### src/rtl/disp_upsample_2d_pkg.sv
// Shared types and helpers for the disparity up-sampler.
// disp_scale_sat implements the disparity rescaling used when
// DISP_UPSAMPLE_SCALE_EN is defined.
package disp_pkg;

    localparam int unsigned DISP_DATA_W = 16;

    typedef logic [DISP_DATA_W-1:0] disp_conf_t;

    // Counter width able to hold 0..n-1 (at least one bit)
    function automatic int unsigned cnt_w(input int unsigned n);
        if (n <= 1) return 1;
        return $clog2(n);
    endfunction

    // Left-shift the low 'bits' field by 'shift', saturate it to all-ones,
    // and pass every bit above the field through unchanged.
    function automatic logic [63:0] disp_scale_sat(input logic [63:0] word,
                                                   input int unsigned shift,
                                                   input int unsigned bits);
        logic [63:0] mask;
        logic [63:0] scaled;
        mask   = (64'd1 << bits) - 64'd1;
        scaled = (word & mask) << shift;
        if (scaled > mask) scaled = mask;
        return (word & ~mask) | scaled;
    endfunction

endpackage

### src/rtl/disp_upsample_2d_line_buf.sv
// One-row line buffer: simple dual-port RAM, one write port and one
// registered read port (1-cycle latency), written to infer block RAM.
module upsample_line_buf
    import disp_pkg::*;
#(
    parameter int unsigned data_width = DISP_DATA_W,
    parameter int unsigned depth      = 120,
    parameter int unsigned addr_w     = cnt_w(depth)
) (
    input  logic                  clk,
    input  logic                  wr_en,
    input  logic [addr_w-1:0]     wr_addr,
    input  logic [data_width-1:0] wr_data,
    input  logic                  rd_en,
    input  logic [addr_w-1:0]     rd_addr,
    output logic [data_width-1:0] rd_data
);

    logic [data_width-1:0] mem [depth];

    // Write port
    always_ff @(posedge clk) begin
        if (wr_en) mem[wr_addr] <= wr_data;
    end

    // Registered read port; data holds until the next read
    always_ff @(posedge clk) begin
        if (rd_en) rd_data <= mem[rd_addr];
    end

endmodule

### src/rtl/disp_upsample_2d.sv
// Nearest-neighbour 2D up-sampler for the decimated disparity/confidence
// stream. Each pixel is emitted dec_factor times; each row is emitted
// dec_factor times, replayed from a one-row line buffer so the input is
// consumed exactly once.
// Optional: DISP_UPSAMPLE_SCALE_EN scales the disparity field by dec_factor
// (saturating) before output and line-buffer write.
module disp_upsample_2d
    import disp_pkg::*;
#(
    parameter int unsigned data_width = DISP_DATA_W,
    parameter int unsigned dec_factor = 2,
    parameter int unsigned in_width   = 120,
    parameter int unsigned in_height  = 240,
    parameter int unsigned disp_bits  = 5
) (
    input  logic                  clk,
    input  logic                  reset,
    input  logic [data_width-1:0] in_data,
    input  logic                  in_valid,
    output logic                  in_ready,
    output logic [data_width-1:0] out_data,
    output logic                  out_valid,
    input  logic                  out_ready,
    output logic                  out_last
);

    localparam int unsigned COL_W = cnt_w(in_width);
    localparam int unsigned REP_W = cnt_w(dec_factor);
    localparam int unsigned ROW_W = cnt_w(in_height);

`ifdef DISP_UPSAMPLE_SCALE_EN
    localparam int unsigned SCALE_SHIFT = $clog2(dec_factor);
`else
    localparam int unsigned SCALE_SHIFT = 0;
`endif

    localparam logic [0:0] ST_FILL   = 1'b0;
    localparam logic [0:0] ST_REPLAY = 1'b1;

    logic [0:0]            state;
    logic [COL_W-1:0]      col;
    logic [REP_W-1:0]      hrep;
    logic [REP_W-1:0]      vrep;
    logic [ROW_W-1:0]      row;

    logic [data_width-1:0] fill_word;
    logic [data_width-1:0] lb_rd_data;
    logic [COL_W-1:0]      lb_rd_addr;
    logic                  lb_rd_en;
    logic                  advance;
    logic                  load;
    logic                  in_acc;
    logic                  hrep_end;
    logic                  col_end;
    logic                  vrep_end;
    logic                  row_end;
    logic                  last_word;

    // With SCALE_SHIFT == 0 this is an exact copy of in_data
    assign fill_word = data_width'(disp_scale_sat(64'(in_data), SCALE_SHIFT, disp_bits));

    assign hrep_end  = (hrep == REP_W'(dec_factor - 1));
    assign col_end   = (col  == COL_W'(in_width - 1));
    assign vrep_end  = (vrep == REP_W'(dec_factor - 1));
    assign row_end   = (row  == ROW_W'(in_height - 1));
    assign last_word = row_end && vrep_end && col_end && hrep_end;

    // Counters describe the next word to be loaded into the output register
    assign advance  = !out_valid || out_ready;
    assign in_ready = !reset && advance && (state == ST_FILL) && (hrep == '0);
    assign in_acc   = in_ready && in_valid;
    assign load     = !reset && advance &&
                      ((state == ST_REPLAY) || (hrep != '0) || in_valid);

    // Prefetch the next column on the last repeat so the word is waiting in
    // the RAM output register when the following new-pixel load happens.
    assign lb_rd_en   = load && hrep_end;
    assign lb_rd_addr = col_end ? '0 : col + COL_W'(1);

    upsample_line_buf #(
        .data_width (data_width),
        .depth      (in_width),
        .addr_w     (COL_W)
    ) u_line_buf (
        .clk     (clk),
        .wr_en   (in_acc),
        .wr_addr (col),
        .wr_data (fill_word),
        .rd_en   (lb_rd_en),
        .rd_addr (lb_rd_addr),
        .rd_data (lb_rd_data)
    );

    // Position counters and FILL/REPLAY state, advancing once per load
    always_ff @(posedge clk) begin
        if (reset) begin
            state <= ST_FILL;
            col   <= '0;
            hrep  <= '0;
            vrep  <= '0;
            row   <= '0;
        end else if (load) begin
            if (!hrep_end) begin
                hrep <= hrep + REP_W'(1);
            end else begin
                hrep <= '0;
                if (!col_end) begin
                    col <= col + COL_W'(1);
                end else begin
                    col <= '0;
                    if (vrep_end) begin
                        vrep  <= '0;
                        state <= ST_FILL;
                        row   <= row_end ? '0 : row + ROW_W'(1);
                    end else begin
                        vrep  <= vrep + REP_W'(1);
                        state <= ST_REPLAY;
                    end
                end
            end
        end
    end

    // Output register; repeats keep out_data and only re-assert out_valid
    always_ff @(posedge clk) begin
        if (reset) begin
            out_valid <= 1'b0;
            out_last  <= 1'b0;
            out_data  <= '0;
        end else if (load) begin
            out_valid <= 1'b1;
            out_last  <= last_word;
            if (hrep == '0) begin
                out_data <= (state == ST_FILL) ? fill_word : lb_rd_data;
            end
        end else if (out_ready) begin
            out_valid <= 1'b0;
            out_last  <= 1'b0;
        end
    end

endmodule

### config.mk
export PLATFORM = ihp-sg13g2
export DESIGN_NAME = disp_upsample_2d
export DESIGN_NICKNAME = d
export VERILOG_FILES = /design/src/rtl/disp_upsample_2d_pkg.sv /design/src/rtl/disp_upsample_2d_line_buf.sv /design/src/rtl/disp_upsample_2d.sv
export SDC_FILE = /design/constraint.sdc
export NUM_CORES = 2
export LEC_CHECK = 0
export ABC_AREA = 1
export BUFFER_PORTS_ARGS = -buffer_cell sg13g2_buf_2
export CAP_MARGIN = 10
export CORE_MARGIN = 20
export CORE_UTILIZATION = 35
export DETAILED_ROUTE_END_ITERATION = 7
export PLACE_DENSITY_LB_ADDON = 0.05
export SKIP_CTS_REPAIR_TIMING = 1
export SKIP_LAST_GASP = 1
export SYNTH_ARGS = -nofsm -noshare
export SYNTH_HDL_FRONTEND = slang
export SYNTH_HIERARCHICAL = 1
export SYNTH_SLANG_ARGS = --single-unit
### constraint.sdc
create_clock -name clk -period 1.65 [get_ports clk]
set_input_delay 0 -clock clk [delete_from_list [all_inputs] [get_ports clk]]
set_output_delay 0 -clock clk [all_outputs]
set_load 0.01 [all_outputs]
# After elaboration in Yosys (flattened, before gate mapping)
# Memory sizes are Yosys's and may differ from the RTL's. A register that Yosys moved wholly into a read port is not among the register bits.
# Cells that the tools add are included.
dict set report word_totals {
  regBits 36
  mem_bits_rw 1920
  input_bits 20
  out_inout_bits 19
  wordCells 50
  n_memories 1
}
dict set report op_classes {
  addsub 4
  order_cmp 1
  n_eq_ne 2
  mux 12
  bitwise 3
  n_reduce_logical 19
}
# memory words word_bits rd rd_ports_with_merged_regs wr line
set memory_table {}
lappend memory_table {u_line_buf.mem 120 16 1 1 1 disp_upsample_2d_line_buf.sv:19} ;# logic [data_width-1:0] mem [depth];
# operator n
set op_table {}
lappend op_table {{16-bit 2-to-1 mux} 1}
lappend op_table {{16-bit by 5-bit OR with 16-bit output} 1}
lappend op_table {{1-bit logical AND} 9}
lappend op_table {{8-bit by 1-bit adder with 8-bit output (second input constant)} 1}
lappend op_table {{8-bit == test (second input constant)} 1}
lappend op_table {{1-bit 2-to-1 mux} 8}
lappend op_table {{8-bit 2-to-1 mux} 1}
lappend op_table {{7-bit by 1-bit adder with 7-bit output (second input constant)} 1}
lappend op_table {{7-bit == test (second input constant)} 1}
lappend op_table {{7-bit 2-to-1 mux} 1}
lappend op_table {{5-bit > comparator (second input constant)} 1}
lappend op_table {{5-bit 2-to-1 mux} 1}
lappend op_table {{2-bit AND reduction} 2}
lappend op_table {{4-bit AND reduction} 1}
lappend op_table {{1-bit logical OR} 3}
lappend op_table {{3-bit AND reduction} 1}
lappend op_table {{1-bit adder (second input constant)} 2}
lappend op_table {{1-bit zero test} 2}
lappend op_table {{1-bit inverter} 2}
lappend op_table {{2-bit nonzero test} 1}

# Logic depth before layout (Yosys ltp)
dict set report logic_depth {
  ltp_word 8
  depth_mapped 17
  ltp_nobuf 16
}

# Modules after synthesis
# Netlist, hierarchy kept.
# module instances cells_per_inst area_each_um2 seq_area_each_um2
set modules_own_cells {}
lappend modules_own_cells {upsample_line_buf 1 11096 182773.2 94842.3}
lappend modules_own_cells {disp_upsample_2d 1 226 3347.6 1714.6}

# Least setup slack after synthesis
# No wires, ideal clock.
dict set report synth_path {
  path_kind {register -> register}
  from {register col[0]}
  to {register u_line_buf.rd_data[11] (read register of u_line_buf.mem)}
  setup_time_ps 117
  arrival_ps 1473
  required_time_ps 1533
  slack_ps 59
  path_stages_with_launch 17
  n_path_buf 4
  synth_period_minus_slack_ps 1591
  path_cell_list {dfrbpq_1 -> nand2_2 -> xnor2_1 -> inv_4 -> buf_16 -> buf_16 -> buf_16 -> buf_16 -> o21ai_1 -> nand3_1 -> nand3_1 -> nand2_1 -> nand2_1 -> nand3_1 -> a21oi_2 -> nand2_2 -> nand2_2}
}
dict set report synth_via {
  elab_chain_cells 2
  elab_cells_between_ends 3
  classes_between {add/sub: 1; eq/ne: 1; mux: 1}
}
# item line
set synth_rtl {}
lappend synth_rtl {{start: declaration} disp_upsample_2d.sv:41} ;# logic [COL_W-1:0] col;
lappend synth_rtl {{start signal: assignment} disp_upsample_2d.sv:108} ;# col <= col + COL_W'(1);
lappend synth_rtl {{7-bit by 1-bit adder with 7-bit output or 7-bit == test (tied branches)} {disp_upsample_2d.sv:78, disp_upsample_2d.sv:63}}
lappend synth_rtl {{7-bit 2-to-1 mux *} disp_upsample_2d.sv:78} ;# assign lb_rd_addr = col_end ? '0 : col + COL_W'(1);
lappend synth_rtl {{via lb_rd_addr[2]} disp_upsample_2d.sv:48} ;# logic [COL_W-1:0] lb_rd_addr;
lappend synth_rtl {{end: declaration} disp_upsample_2d_line_buf.sv:16} ;# output logic [data_width-1:0] rd_data
# Mark *: on every way through the listed nets, which the timed path passes. The rest lies on a longest branch.
# A chain may end at the register's enable or synchronous reset.

# Final worst setup path
dict set report layout_path {
  from {register col[0]}
  to {register u_line_buf.rd_data[9] (read register of u_line_buf.mem)}
}
# The elaborated chain is that of the path after synthesis.

==> impl_summary.log <==
[metrics] count of synthesis-stage warnings from yosys: 4
[metrics] most frequently used flop master after synthesis: dfrbpq_1
[metrics] overall global routing resource usage: 10.6%
[metrics] maximum net fanout on the critical path: 8
[metrics] number of remaining DRC errors: 0
[metrics] startpoint of the worst-slack reg-to-reg timing path: col[0]
[metrics] Setup Total Neg Slack: -95,630 ps
[metrics] slowest cell on the critical path: nand3_1
[metrics] remaining antenna violation count: 0
[metrics] initial core utilization: 35.2%
[metrics] Final Hold Slack: 188 ps
[metrics] die extent in x: 769 um
[metrics] type of the worst setup path: reg2reg
[metrics] first-pass detailed-route iteration total: 5
[metrics] via count: 85,300
[metrics] # port buffers: 38
[metrics] Metal4 routing resource usage after global routing: 0.227%
[metrics] Worst EP required: 2020 ps
[metrics] first-pass GRT wire length: 714,000 um
[metrics] H-Tree Level Count: 6
[metrics] achievable clock frequency: 411 MHz
[metrics] average footprint of a synthesized cell: 16.4 um^2
[metrics] initial antenna violation count: 10
[metrics] type of the most critical hold path: in2reg
[metrics] startpoint type of the worst setup path: flip-flop
[metrics] detailed-route wire length: 505,000 um
[metrics] clock sink total: 1,971
[metrics] Final Slew Violations: 0
[metrics] Setup crit end kind: flip-flop
[metrics] family with the most delay on the worst path: simple AND/OR/NAND/NOR gates
[metrics] Metal2 Track Usage GR: 23.9%
[metrics] DR WL Metal3: 241,000 um
[metrics] weighted congestion at the end of routability-driven global placement: 0.477
[metrics] number of buffers created by CTS: 316
[metrics] Final Setup Violations: 1,403
[metrics] cell chosen for the clock root: buf_16
[metrics] clock latency of the later-clocked register in the worst-skew pair: 490 ps
[metrics] CTS tree: done
[metrics] Leakage Power: 20,100 nW
[metrics] routed length on Metal2: 253,000 um
[metrics] most common cell after layout, fill and taps aside: nand2_1
[metrics] post-synth cell types: 31
[metrics] highest-count cells in the layout ignoring fill and taps: nand2_1 (2,559), o21ai_1 (2,468), tiehi (1,971)
[metrics] global route overflow: 0
[metrics] # Taps: 0
[metrics] placeable core region: 529,000 um^2
[metrics] count of standard-cell rows: 192
[metrics] area of the die: 592,000 um^2
[metrics] fin cells: 14,900
[metrics] share of layout cells above drive strength 1: 13.6%
[metrics] Max Root-Sink Buffers: 4
[metrics] number of flip-flops and latches in the synthesized netlist: 1,971
[metrics] Post-Place Cell Area: 210,000 um^2
[metrics] Worst-Margin Slew: 655 ps
[metrics] clock skew after layout: 18.3 ps
[metrics] post-synthesis to final-layout area growth: 22.3%
[metrics] number of global-route vias before repair: 87,300
[metrics] largest net degree at the start of global routing: 17
[metrics] Most Used Layer, Global Route: Metal2
[metrics] Critical Path Start: col[0]
[metrics] boundary pin count: 39
[metrics] vertical die dimension: 769 um
[metrics] share of the clock period used by the worst path: 147%
[metrics] power density relative to cell area: 518 nW/um^2
[metrics] post-route standard cell area excluding fillers: 228,000 um^2
[metrics] mean number of vias per cell: 5.70
[metrics] pins over their fanout limit: 4
[metrics] startpoint of the tightest hold check path: in_data[11]
[metrics] WL/cell: 33.8 um
[metrics] Gate Count Post-Synth: 11,300
[metrics] number of failing hold endpoints at the final stage: 0
[metrics] Post-layout nets: 15,000
[metrics] outcome: finished, violations left
[metrics] share of the yosys chip area belonging to registers: 51.9%
[metrics] buffers plus inverters on the worst setup path: 11
[metrics] peak ir drop on the vdd network: 0.0618 V
[metrics] setup repair after global routing missed its margin: yes
[metrics] max cap viols: 0
[metrics] data arrival time of the critical path: 2800 ps
[metrics] Final Worst Setup Slack: -781 ps
[metrics] number of design-rule violations left by the first detailed-router iteration: 3,804
[metrics] Post-Synthesis Cell Area: 186,000 um^2
[metrics] clock period minus final worst setup slack: 2430 ps
[metrics] clock slew seen by the registers of the worst setup and hold paths: 30 ps
[metrics] placed cell count: 14,600
[metrics] Metal4 wire length: 10,600 um
[metrics] global routing Metal3 resource utilization: 18.8%
[metrics] violations in the final reports: max-fanout violations, negative setup slack
[metrics] series of cell instances along the critical path: nand2_2 -> xnor2_1 -> buf_8 -> buf_16 -> buf_8 -> buf_16 -> buf_16 -> buf_16 -> buf_16 -> buf_8 -> buf_8 -> buf_8 -> buf_1 -> o21ai_1 -> nand3_1 -> nand3_1 -> nand3_1 -> nand3_1 -> nand3_1 -> nand2_1 -> nand2_1
[metrics] max_slew headroom: 73.9%
[metrics] final design utilization: 43.1%
[metrics] maximum cell stage delay along the critical path: 250 ps
[metrics] HPWL Detailed: 394,000 um
## final cells by class
type / count / area (um^2)
fillers: 32600 / 301000
diodes: 2 / 10.9
clock inverters: 2 / 16.3
clock buffers: 325 / 14700
repair buffers: 2512 / 34000
flip-flops and latches: 1971 / 96600
multi-input cells: 7646 / 65100
inverters: 520 / 2910
tie cells: 1971 / 14300
## logic make-up (layout without fill, tap and decap cells)
group,count (synthesis),in the layout,synth area share (%)
and+or+nand+nor,4549,4549,19.7
buffers and inverters,1703,3359,13.3
xor gates and xnor gates,2,2,0.0156
AOI/OAI and AO/OA,3095,3095,15.2
DFF,1971,1971,51.9
other,2,1973,0.00780
## report_power, final
part | internal, mW | switching (mW) | total [mW]
logic | 2.75 | 4.79 | 7.55
clock network | 28.6 | 15.7 | 44.3
registers | 65.6 | 0.444 | 66.1
total | 97.0 | 20.9 | 118
## worst reg2reg max path, stage by stage, from the launching register on
cell and delay (ps):
dfrbpq_2 190, nand2_2 70, xnor2_1 150, buf_8 130, buf_16 110, buf_8 90, buf_16 70, buf_16 70
buf_16 80, buf_16 80, buf_8 80, buf_8 80, buf_8 80, buf_1 70, o21ai_1 90, nand3_1 110
nand3_1 110, nand3_1 160, nand3_1 120, nand3_1 250, nand2_1 80, nand2_1 50
## flip-flops by register name, indices dropped and copies added (netlist names)
signal,cells
u_line_buf/mem,1920
col,7
out_data,16
out_last,1
hrep,1
u_line_buf/rd_data,16
out_valid,1
state,1
row,8
## metrics by stage
step / total power, mW / setup WS (ps)
final: 118 / -781
after detailed placement: 73.9 / -1330
after CTS: 118 / -1360
after global placement: 73.9 / -1090
after floorplan: 71.0 / 59.3
after global routing: 121 / -1030
## path summary, 6_finish.rpt
kind                            end  slack (ps)  depth (start not counted)
max           u_line_buf/rd_data[9]        -780                         21
min                    out_data[11]         190                          5
max reg2reg   u_line_buf/rd_data[9]        -780                         21
min reg2reg  u_line_buf/mem[15][15]         280                          2
## layer usage
metal	part of all wire, %	vias to the layer above
Metal5	0.12	-
Metal2	50	39800
Metal3	48	1215
Metal4	2.1	18
Metal1	-	44200
## synth_stat cells (13+ instances only)
cell type | count | share of area, %
nand2_1 | 2599 | 10
o21ai_1 | 2468 | 12
dfrbpq_1 | 1971 | 52
nand3_1 | 1072 | 5.2
a21oi_1 | 590 | 2.9
nand2b_1 | 533 | 2.6
inv_1 | 509 | 1.5
buf_4 | 469 | 3.7
buf_8 | 271 | 3.4
buf_1 | 233 | 0.91
nor2_1 | 175 | 0.68
buf_16 | 139 | 3.4
buf_2 | 71 | 0.35
nand3b_1 | 58 | 0.40
nor3_1 | 40 | 0.19
nor2b_1 | 29 | 0.14
nand2_2 | 17 | 0.099
a21oi_2 | 14 | 0.11
a21o_1 | 13 | 0.089
nor3_2 | 13 | 0.11
Power figures use the tool's default switching activity.
